### src/rtl/alu_entry_sequencer_if.sv
// Command, ALU-bus and response signals between a host, the entry sequencer and the ALU datapath.
// master = host/datapath side, slave = sequencer side.
interface alu_entry_sequencer_if #(
  parameter int DATA_W = 8
);
  logic              cmd_valid;
  logic              cmd_ready;
  logic [3:0]        cmd_opcode;
  logic [DATA_W-1:0] cmd_a;
  logic [DATA_W-1:0] cmd_b;
  logic              enter;
  logic [DATA_W-1:0] data_out;
  logic [DATA_W-1:0] result_in;
  logic              rsp_valid;
  logic              rsp_ready;
  logic [DATA_W-1:0] rsp_result;

  modport master (
    output cmd_valid, cmd_opcode, cmd_a, cmd_b, result_in, rsp_ready,
    input  cmd_ready, enter, data_out, rsp_valid, rsp_result
  );

  modport slave (
    input  cmd_valid, cmd_opcode, cmd_a, cmd_b, result_in, rsp_ready,
    output cmd_ready, enter, data_out, rsp_valid, rsp_result
  );
endinterface

### src/rtl/alu_entry_sequencer.sv
// Replays one ALU instruction as settle-then-enter phases (opcode, A, [B], OUT), (3 or 4)*(SETTLE+1) cycles,
// then holds the result until rsp_ready; cmd_ready is low while busy. ALU_SEQ_PHASE_EN adds the `phase` output.
module alu_entry_sequencer #(
  parameter int DATA_W = 8,
  parameter int SETTLE = 2
) (
  input  logic                 clock,
  input  logic                 reset,
  alu_entry_sequencer_if.slave bus
`ifdef ALU_SEQ_PHASE_EN
  ,output logic [1:0]          phase
`endif
);
  typedef enum logic [2:0] {IDLE, PH_OP, PH_A, PH_B, PH_OUT, RESP} state_t;

  localparam logic [3:0] SETTLE_N = 4'(SETTLE);
  localparam logic [3:0] OP_NEG   = 4'b0010;
  localparam logic [3:0] OP_NOT   = 4'b0111;

  state_t            state;
  logic [3:0]        cnt;
  logic [3:0]        op_q;
  logic [DATA_W-1:0] a_q;
  logic [DATA_W-1:0] b_q;
  logic [DATA_W-1:0] data_q;
  logic [DATA_W-1:0] result_q;
  logic              enter_q;
  logic              cmd_ready_q;
  logic              rsp_valid_q;
  logic              single_op;

  assign single_op = (op_q == OP_NEG) || (op_q == OP_NOT);

  always_ff @(posedge clock or posedge reset) begin
    if (reset) begin
      state       <= IDLE;
      cnt         <= '0;
      op_q        <= '0;
      a_q         <= '0;
      b_q         <= '0;
      data_q      <= '0;
      result_q    <= '0;
      enter_q     <= 1'b0;
      cmd_ready_q <= 1'b1;
      rsp_valid_q <= 1'b0;
    end else begin
      case (state)
        IDLE: begin
          if (bus.cmd_valid) begin
            op_q        <= bus.cmd_opcode;
            a_q         <= bus.cmd_a;
            b_q         <= bus.cmd_b;
            data_q      <= DATA_W'(bus.cmd_opcode);
            cnt         <= '0;
            cmd_ready_q <= 1'b0;
            state       <= PH_OP;
          end
        end
        PH_OP, PH_A, PH_B, PH_OUT: begin
          if (cnt == SETTLE_N) begin
            // Enter cycle: the controller advances on this edge, so the next phase's value goes out now.
            cnt     <= '0;
            enter_q <= 1'b0;
            case (state)
              PH_OP: begin
                state  <= PH_A;
                data_q <= a_q;
              end
              PH_A: begin
                state  <= single_op ? PH_OUT : PH_B;
                data_q <= single_op ? '0 : b_q;
              end
              PH_B: begin
                state  <= PH_OUT;
                data_q <= '0;
              end
              default: begin
                state       <= RESP;
                data_q      <= '0;
                result_q    <= bus.result_in;
                rsp_valid_q <= 1'b1;
              end
            endcase
          end else begin
            cnt     <= cnt + 4'd1;
            enter_q <= (cnt + 4'd1 == SETTLE_N);
          end
        end
        RESP: begin
          if (bus.rsp_ready) begin
            rsp_valid_q <= 1'b0;
            cmd_ready_q <= 1'b1;
            state       <= IDLE;
          end
        end
        default: state <= IDLE;
      endcase
    end
  end

`ifdef ALU_SEQ_PHASE_EN
  // Mirrors the controller's state; it only moves on the edge that ends an enter cycle.
  always_ff @(posedge clock or posedge reset) begin
    if (reset) begin
      phase <= 2'd0;
    end else if (enter_q) begin
      case (state)
        PH_OP:   phase <= 2'd1;
        PH_A:    phase <= single_op ? 2'd3 : 2'd2;
        PH_B:    phase <= 2'd3;
        default: phase <= 2'd0;
      endcase
    end
  end
`endif

  assign bus.cmd_ready  = cmd_ready_q;
  assign bus.enter      = enter_q;
  assign bus.data_out   = data_q;
  assign bus.rsp_valid  = rsp_valid_q;
  assign bus.rsp_result = result_q;
endmodule

### src/flat_wrapper.sv
// flat-port wrapper written by rule: the top's interface ports become plain ports
module alu_entry_sequencer_flat 
#(
  parameter int DATA_W = 8,
  parameter int SETTLE = 2
)
  (clock, reset, bus_cmd_valid, bus_cmd_opcode, bus_cmd_a, bus_cmd_b, bus_result_in, bus_rsp_ready, bus_cmd_ready, bus_enter, bus_data_out, bus_rsp_valid, bus_rsp_result);
  alu_entry_sequencer_if #(.DATA_W(DATA_W)) bus_i ();
  input  logic clock;
  input  logic reset;
  input wire logic [$bits(bus_i.cmd_valid)-1:0] bus_cmd_valid;
  input wire logic [$bits(bus_i.cmd_opcode)-1:0] bus_cmd_opcode;
  input wire logic [$bits(bus_i.cmd_a)-1:0] bus_cmd_a;
  input wire logic [$bits(bus_i.cmd_b)-1:0] bus_cmd_b;
  input wire logic [$bits(bus_i.result_in)-1:0] bus_result_in;
  input wire logic [$bits(bus_i.rsp_ready)-1:0] bus_rsp_ready;
  output wire logic [$bits(bus_i.cmd_ready)-1:0] bus_cmd_ready;
  output wire logic [$bits(bus_i.enter)-1:0] bus_enter;
  output wire logic [$bits(bus_i.data_out)-1:0] bus_data_out;
  output wire logic [$bits(bus_i.rsp_valid)-1:0] bus_rsp_valid;
  output wire logic [$bits(bus_i.rsp_result)-1:0] bus_rsp_result;
  assign bus_i.cmd_valid = bus_cmd_valid;
  assign bus_i.cmd_opcode = bus_cmd_opcode;
  assign bus_i.cmd_a = bus_cmd_a;
  assign bus_i.cmd_b = bus_cmd_b;
  assign bus_i.result_in = bus_result_in;
  assign bus_i.rsp_ready = bus_rsp_ready;
  assign bus_cmd_ready = bus_i.cmd_ready;
  assign bus_enter = bus_i.enter;
  assign bus_data_out = bus_i.data_out;
  assign bus_rsp_valid = bus_i.rsp_valid;
  assign bus_rsp_result = bus_i.rsp_result;
  alu_entry_sequencer #(.DATA_W(DATA_W), .SETTLE(SETTLE)) u_core (.clock(clock), .reset(reset), .bus(bus_i));
endmodule
### config.mk
export PLATFORM = ihp-sg13g2
export DESIGN_NAME = alu_entry_sequencer_flat
export DESIGN_NICKNAME = d
export VERILOG_FILES = /design/src/rtl/alu_entry_sequencer_if.sv /design/src/rtl/alu_entry_sequencer.sv /design/src/flat_wrapper.sv
export SDC_FILE = /design/constraint.sdc
export NUM_CORES = 1
export LEC_CHECK = 0
export ABC_CLOCK_PERIOD_IN_PS = 1400
export BUFFER_PORTS_ARGS = -buffer_cell sg13g2_buf_1
export CORE_MARGIN = 17
export CORE_UTILIZATION = 56
export CTS_BUF_LIST = sg13g2_buf_8
export CTS_CLUSTER_SIZE = 7
export DETAILED_ROUTE_END_ITERATION = 8
export GPL_TIMING_DRIVEN = 0
export PLACE_DENSITY = 0.83
export REMOVE_ABC_BUFFERS = 1
export SLEW_MARGIN = 20
export SYNTH_ARGS = -nofsm -noshare
export SYNTH_HDL_FRONTEND = slang
export SYNTH_SLANG_ARGS = --single-unit
### constraint.sdc
create_clock -name clock -period 1.4 [get_ports clock]
set_input_delay 0.07 -clock clock [delete_from_list [all_inputs] [get_ports clock]]
set_output_delay 0.07 -clock clock [all_outputs]
set_load 0.005 [all_outputs]
==> impl_results.md, run 1 <==
- I/O Buffers: 50
- Post-route ant nets: 0
- Fill cell count: 321
- Synth warn: 1
- HP Start: bus_cmd_b[0]
- Crit path DAT: 1.38 ns
- Final Hold Viols: 0
- Largest net degree at the start of global routing: 9
- Skew-Pair Late Insertion Delay: 0.17 ns
- Hold Path Class: in -> reg
- RR Startpoint: u_core.state[2]
- Cells after Synth: 204
- Die Y: 118 um
- Final Setup Violations: 0
- Area share of the largest cell type after synthesis: 0.568
- IO Count: 51
- Antenna violations before repair: 0
- Max Freq: 751 MHz
- Post-Route WL: 6950 um
- P_leak: 152 nW
- DRC viols: 0
- Pre-Repair DR Iteration Count: 4
- Yosys cell types: 25
- DRT iter0 DRCs: 129
- Reg2reg end: u_core.bus.data_out[6]
- Max Root-Sink Buffers: 2
- Max Cap Viol: 0
- Worst relative slew slack: 0.883
- Placed Cells: 263
- DR vias/cell: 6.11
- Hold Path Sink: u_core.b_q[0]
- Die area: 0.0140 mm^2
- Synth area leaders: dfrbpq_1 (57%), mux2_1 (12%), o21ai_1 (5.7%)
- Worst r2r path cells: 6
- PwrDens: 1040 mW/mm^2
- Post-DP HPWL: 5540 um
- Post-Syn Area: 0.00396 mm^2
- Peak supply drop: 5.81 mV
- DR vias: 1686
- CP max FO: 8
- First-pass GRT wire length: 10900 um
- CP required: 1.45 ns
- Initial Util: 0.598
- Area Growth Syn to Fin: 16.3%
- Max Slew Vio Count: 0
- TNS Setup: 0 ns
- CTS tree: done
- Core Area: 0.00663 mm^2
- Post-synthesis average cell area: 19.4 um^2
- Hold_buf cts: 0
- RD Place Congestion: 0.484
- DP Worst Slack: -0.257 ns
- Num CTS Buffers: 9
- Wirelength per Cell: 25.2 um
- Non-Filler Instances: 276
- Clock skew: 0.00271 ns
- Row Count: 21
- Total track usage: 0.0711
- Slew @ Worst Pin: 0.294 ns
- Tcrit/Tclk final: 0.951
- CTS root buffer: buf_8
- Hold path cells: 3
- Antenna cells: 0
- Share of layout cells above drive strength 1: 0.0725
- Num tapcells: 0
- CP Launch Type: flop
- Cell taking the most area after synthesis: dfrbpq_1
- Status: complete, no violations
- Post-synthesis sequential area ratio: 0.568
- Vias in the first global route: 1685
- GRT overflow: 0
- Die W: 118 um
- Crit path time final: 1.33 ns
- CTS H-tree lvls: 3
- Worst R2R Setup Slack: 0.07 ns
- Critical Path End Type: flop
- #FFs+latches synth: 46
- Final Net Count: 308
- Worst-path clk slew: 0.03 ns
- Final worst setup slack: 0.0685 ns
- CTS sink count: 46
- Max-fanout violation count: 0
- Total power: 4.79 mW
- WS Path Type: reg -> reg
- RSZ-0062 raised after global routing: yes
## layout make-up
class / instances / area, um^2 / area share
Inverter: 9 / 49.0 / 0.0106
Multi-Input combinational cell: 139 / 1540 / 0.334
Sequential cell: 46 / 2250 / 0.489
Timing Repair Buffer: 71 / 546 / 0.118
Clock buffer: 9 / 212 / 0.0460
Clock inverter: 2 / 10.9 / 0.00236
## where the power goes
group	internal [mW]	switching [mW]
registers	2.54	0.188
clock network	0.476	0.306
logic	0.615	0.660
total	3.63	1.15
## how the worst max path moves through the flow
stage	start	endpoint	cells past startpoint
2_1_floorplan	u_core.state[0]	u_core.bus.data_out[4]	4
3_3_place_gp	u_core.state[0]	u_core.bus.data_out[6]	4
3_5_place_dp	u_core.state[2]	u_core.bus.data_out[6]	8
4_1_cts	u_core.state[2]	u_core.bus.data_out[6]	6
5_1_grt	u_core.state[2]	u_core.bus.data_out[6]	6
6_report	u_core.state[2]	u_core.bus.data_out[6]	6
## kinds of logic after synthesis
family / Yosys count / share of synthesized area
AND/OR/NAND/NOR: 65 / 0.144
flip-flops: 46 / 0.568
AO/OA/AOI/OAI: 44 / 0.108
multiplexers: 27 / 0.124
buffers and inverters: 19 / 0.0444
XOR/XNOR: 3 / 0.0110
## per-layer routing
metal,up-vias,GRT usage,wire length [um]
Metal5,-,0,0
Metal4,0,0,168
Metal3,37,0.113,3040
Metal2,754,0.180,3740
Metal1,895,-,-
## synth_stat cells, drive strengths merged
cell / count
inv: 9
a221oi: 4
nor2: 3
nand2b: 1
nand3b: 4
mux2: 27
dfrbpq: 46
xnor2: 1
or2: 2
and3: 1
nand3: 11
nor3: 8
buf: 10
xor2: 2
nor2b: 5
a22oi: 1
or3: 1
o21ai: 25
a21oi: 12
and4: 1
and2: 5
nand2: 23
a21o: 2
## repair_timing
action | CTS | global route
gates resized for setup | 7 | 4
cloned | 0 | 0
pin swaps | 1 | 2
setup buffers | 0 | 3
endpoints found under the setup margin | 19 | 19
## metrics by stage
step	hold slack, ns	utilization	cell area, um^2
CTS	0.0482	0.689	4570
floorplan	0.166	-	3840
global route	0.0493	0.695	4610
global placement	0.224	0.634	4200
finish	0.0545	0.695	4610
detailed placement	0.229	0.654	4340
## cell usage in the layout (no fill, tap or decap), types with 5 or more instances in the layout
master | Yosys | layout
buf_1 | 4 | 63
buf_2 | 3 | 5
a21oi_1 | 12 | 12
nand2_1 | 23 | 23
nor2b_1 | 5 | 5
inv_1 | 9 | 11
nand3_1 | 11 | 11
nor3_1 | 8 | 8
dfrbpq_1 | 46 | 46
buf_8 | 3 | 9
o21ai_1 | 25 | 25
mux2_1 | 27 | 27
## critical path: stages, from the launching register on
cell	delay, ns
dfrbpq_1	0.19
buf_2	0.13
buf_2	0.14
or3_1	0.16
and4_2	0.24
or2_2	0.17
mux2_1	0.19
## flip-flops by register name (all words and copies together) (netlist names)
signal	count
u_core.bus.rsp_valid	1
u_core.bus.enter	1
u_core.bus.rsp_result	8
u_core.bus.cmd_ready	1
u_core.op_q	4
u_core.a_q	8
u_core.cnt	4
u_core.bus.data_out	8
u_core.b_q	8
u_core.state	3
Note: power is estimated with default switching activity, not from simulation.
==> run 2, diff against run 1 <==
- CORE_ASPECT_RATIO: default -> 0.8
==> impl_results.md, run 2 (synthesis gave the netlist of run 1 again) <==
- I/O Buffers: 50
- Largest net degree at the start of global routing: 9
- CP delay by family, top: simple AND/OR/NAND/NOR gates
- GRT overflow: 0
- Total track usage: 0.0741
- RD Place Congestion: 0.501
- Post-route ant nets: 0
- Die area: 0.0140 mm^2
- Max Root-Sink Buffers: 2
- WP buf/inv: 3
- Num CTS Buffers: 9
- Share of layout cells above drive strength 1: 0.0578
- Post-DP HPWL: 5520 um
- TNS Setup: 0 ns
- CP required: 1.45 ns
- CTS sink count: 46
- Critical Path End Type: flop
- IO Count: 51
- Num tapcells: 0
- Metal2 wire length: 3660 um
- DRC viols: 0
- Tcrit/Tclk final: 0.939
- Commonest non-fill, non-tap cell in the layout: buf_1
- Final Net Count: 309
- Max Freq: 761 MHz
- CP max FO: 8
- Hold Path Class: in -> reg
- CP Launch Type: flop
- Final Setup Violations: 0
- Max-fanout violation count: 0
- CTS root buffer: buf_8
- Wirelength per Cell: 25.5 um
- DP Worst Slack: -0.302 ns
- Pre-Repair DR Iteration Count: 4
- Status: complete, no violations
- Initial Util: 0.590
- CP startpoint: u_core.state[2]
- Crit path cell chain: buf_1 -> nor2b_1 -> and2_2 -> buf_4 -> buf_2 -> or2_2 -> mux2_1
- Die Y: 109 um
- Final Hold Viols: 0
- Area Growth Syn to Fin: 16.2%
- WS Path Type: reg -> reg
- Antenna violations before repair: 0
- DR WL Metal3: 3260 um
- Max Cap Viol: 0
- Fill cell count: 338
- Row Count: 19
- Die W: 128 um
- Crit path time final: 1.31 ns
- Final worst setup slack: 0.0860 ns
- First-pass GRT wire length: 11500 um
- CTS tree: done
- RSZ-0062 raised after global routing: no
- Most frequent cells in the layout: buf_1 (68), dfrbpq_1 (46), mux2_1 (27)
- DR vias/cell: 6.07
- Slew @ Worst Pin: 0.304 ns
- Skew-Pair Late Insertion Delay: 0.17 ns
- CTS H-tree lvls: 3
- Worst-path clk slew: 0.03 ns
- Worst relative slew slack: 0.879
- Crit path DAT: 1.36 ns
- Hold_buf cts: 0
- Post-Route WL: 7060 um
- RR Startpoint: u_core.state[2]
- Peak supply drop: 5.11 mV
- PwrDens: 1040 mW/mm^2
- P_leak: 154 nW
- Core Area: 0.00672 mm^2
- Clock skew: 0.00333 ns
- Metal4 wire length: 140 um
- CP max stage cell: mux2_1
- HP Start: bus_cmd_b[0]
- Antenna cells: 0
- Slowest stage delay, CP: 0.19 ns
- Vias in the first global route: 1817
- DR vias: 1681
- Max Slew Vio Count: 0
- DRT iter0 DRCs: 82
- Total power: 4.80 mW
run 2: changes by cell type in the layout (fill, tap and decap cells not counted):
cell / previous run / this run
buf_2: 5 / 2
buf_1: 63 / 68
buf_4: 3 / 2
run 2: worst min-delay path, delay by kind of cell:
family | cells | cell delay (ns)
compound gates | 1 | 0.03
buf+inv | 1 | 0.05
simple gates | 1 | 0.03
run 2: repair_timing:
item,in CTS,in global routing
gates resized for setup,5,0
pin swaps,1,2
endpoints found under the setup margin,10,16
setup buffers,1,3
run 2: final cells by class:
| type | instances | area, um^2 | share of cell area |
|---|---|---|---|
| inverters | 9 | 49.0 | 0.0106 |
| clock buffers | 9 | 212 | 0.0461 |
| repair buffers | 72 | 541 | 0.117 |
| multi-input cells | 139 | 1540 | 0.334 |
| flip-flops and latches | 46 | 2250 | 0.489 |
| clock inverters | 2 | 10.9 | 0.00236 |
run 2: final timing paths:
path,end,slack [ns],depth (start not counted)
setup reg to reg,u_core.bus.data_out[5],0.09,7
max in group asynchronous,u_core.a_q[2],0.58,5
hold / removal,u_core.b_q[0],0.05,3
setup / recovery,u_core.bus.data_out[5],0.09,7
hold reg to reg,u_core.bus.enter,0.28,2
min in group asynchronous,u_core.cnt[1],0.40,4
run 2: metal layers:
metal	global-route usage	share of wire
Metal2	0.174	0.52
Metal3	0.126	0.46
Metal4	0.00131	0.020
Metal5	0	0
run 2: where the power goes:
group,switching [mW],internal (mW)
sequential,0.211,2.54
combinational,0.650,0.603
clock,0.318,0.476
run 2: metrics by stage:
stage / hold slack, ns / instances / utilization / area, um^2
2_1_floorplan: 0.166 / 194 / - / 3840
3_3_place_gp: 0.227 / 244 / 0.625 / 4200
3_5_place_dp: 0.229 / 264 / 0.646 / 4350
4_1_cts: 0.0441 / 275 / 0.682 / 4580
5_1_grt: 0.0475 / 277 / 0.685 / 4600
6_report: 0.0504 / 277 / 0.685 / 4600
==> run 3, diff against run 2 <==
- CORE_ASPECT_RATIO: 0.8 -> default
- CORE_UTILIZATION: 56 -> 55
- PLACE_DENSITY: 0.83 -> 0.82
==> impl_results.md, run 3 (synthesis gave the netlist of run 1 again) <==
- Fin area: 0.00461 mm^2
- DR vias: 1693
- IO Count: 51
- Pre-Repair DR Iteration Count: 4
- Final Net Count: 308
- Commonest non-fill, non-tap cell in the layout: buf_1
- CTS tree: done
- GRT overflow: 0
- Hold path cells: 3
- Worst r2r path cells: 6
- Clock skew: 0.00209 ns
- WP buf/inv: 2
- Max Root-Sink Buffers: 2
- DRT iter0 DRCs: 161
- Final Core Density: 0.687
- I/O Buffers: 50
- Total track usage: 0.0711
- Most frequent cells in the layout: buf_1 (64), dfrbpq_1 (46), mux2_1 (27)
- Area Growth Syn to Fin: 16.2%
- Crit. path cell count: 6
- Antenna cells: 0
- CP delay by family, top: simple AND/OR/NAND/NOR gates
- CTS H-tree lvls: 3
- Status: complete, no violations
- Largest net degree at the start of global routing: 9
- CP max stage cell: and4_2
- CTS root buffer: buf_8
- Hold_buf cts: 0
- Core Area: 0.00671 mm^2
- Metal2 wire length: 3720 um
- Crit path time final: 1.32 ns
- CP required: 1.45 ns
- Post-Route WL: 6990 um
- Vias in the first global route: 1745
- Die Y: 119 um
- TNS Setup: 0 ns
- DR vias/cell: 6.13
- Die W: 119 um
- Post-route ant nets: 0
- Antenna violations before repair: 0
- DP Worst Slack: -0.224 ns
- Peak supply drop: 6.31 mV
- Slowest stage delay, CP: 0.24 ns
- Tcrit/Tclk final: 0.941
- Worst-path clk slew: 0.03 ns
- Share of layout cells above drive strength 1: 0.0688
- Max Freq: 759 MHz
- Slew @ Worst Pin: 0.288 ns
- Final Setup Violations: 0
- CP max FO: 8
- Final Hold Viols: 0
- CTS sink count: 46
- Post-Place Cell Area: 0.00435 mm^2
- Metal4 wire length: 270 um
- Die area: 0.0141 mm^2
- Crit path cell chain: buf_2 -> buf_2 -> or3_1 -> and4_2 -> or2_2 -> mux2_1
- Final worst setup slack: 0.0827 ns
- Wirelength per Cell: 25.3 um
- Skew-Pair Late Insertion Delay: 0.17 ns
- Num CTS Buffers: 9
- P_leak: 161 nW
- PwrDens: 1040 mW/mm^2
- DRC viols: 0
- Row Count: 21
- Crit path DAT: 1.37 ns
- Post-DP HPWL: 5400 um
- RD Place Congestion: 0.484
- Critical Path End Type: flop
- Max Cap Viol: 0
- Top Layer Used: Metal5
- Worst hold slack: 0.0568 ns
- Crit-path most repeated cell: buf_2
- First-pass GRT wire length: 11100 um
- Hold Path Class: in -> reg
- Max-fanout violation count: 0
- Num tapcells: 0
- CP Launch Type: flop
- Max Slew Vio Count: 0
- Worst relative slew slack: 0.885
- WS Path Type: reg -> reg
- Initial Util: 0.591
- DR WL Metal3: 2980 um
- RSZ-0062 raised after global routing: no
run 3: changes by cell type in the layout (fill, tap and decap cells not counted), sizes merged:
cell,change
buf,-1
run 3: repair_timing:
| item | 4_1_cts | 5_1_grt |
|---|---|---|
| setup buffers | 1 | 1 |
| pin swaps | 1 | 1 |
| resized for setup | 7 | 2 |
| setup endpoints to repair | 18 | 23 |
run 3: worst min-delay path, delay by kind of cell:
| kind | cells | cell delay, ns |
|---|---|---|
| buf+inv | 1 | 0.05 |
| compound gates | 1 | 0.04 |
| simple gates | 1 | 0.03 |
run 3: layer usage:
metal | vias up | track usage
Metal4 | 2 | 0.00401
Metal2 | 734 | 0.182
Metal1 | 896 | -
Metal3 | 61 | 0.107
Metal5 | - | 0
run 3: final cells by class:
cell class / count / area (um^2)
Clock inverter: 2 / 10.9
Timing Repair Buffer: 71 / 544
Fill cell: 314 / 2100
Inverter: 9 / 49.0
Clock buffer: 9 / 212
Sequential cell: 46 / 2250
Multi-Input combinational cell: 139 / 1540
run 3: path summary, 6_finish.rpt:
check,startpoint,end,slack [ns]
max,u_core.state[2],u_core.bus.data_out[5],0.08
min,bus_cmd_b[0],u_core.b_q[0],0.06
max reg2reg,u_core.state[2],u_core.bus.data_out[5],0.08
min reg2reg,u_core.bus.enter,u_core.bus.enter,0.28
max in group asynchronous,reset,u_core.cnt[2],0.76
min in group asynchronous,reset,u_core.op_q[0],0.33
run 3: report_power, final:
part | switching (mW) | internal (mW) | total [mW]
combinational | 0.661 | 0.610 | 1.27
clock | 0.307 | 0.476 | 0.784
sequential | 0.193 | 2.54 | 2.74
run 3: metrics by stage:
| step | instances | total power [mW] |
|---|---|---|
| 2_1_floorplan | 194 | 3.58 |
| 3_3_place_gp | 244 | 3.89 |
| 3_5_place_dp | 264 | 3.99 |
| 4_1_cts | 275 | 4.81 |
| 5_1_grt | 276 | 5.07 |
| 6_report | 276 | 4.79 |
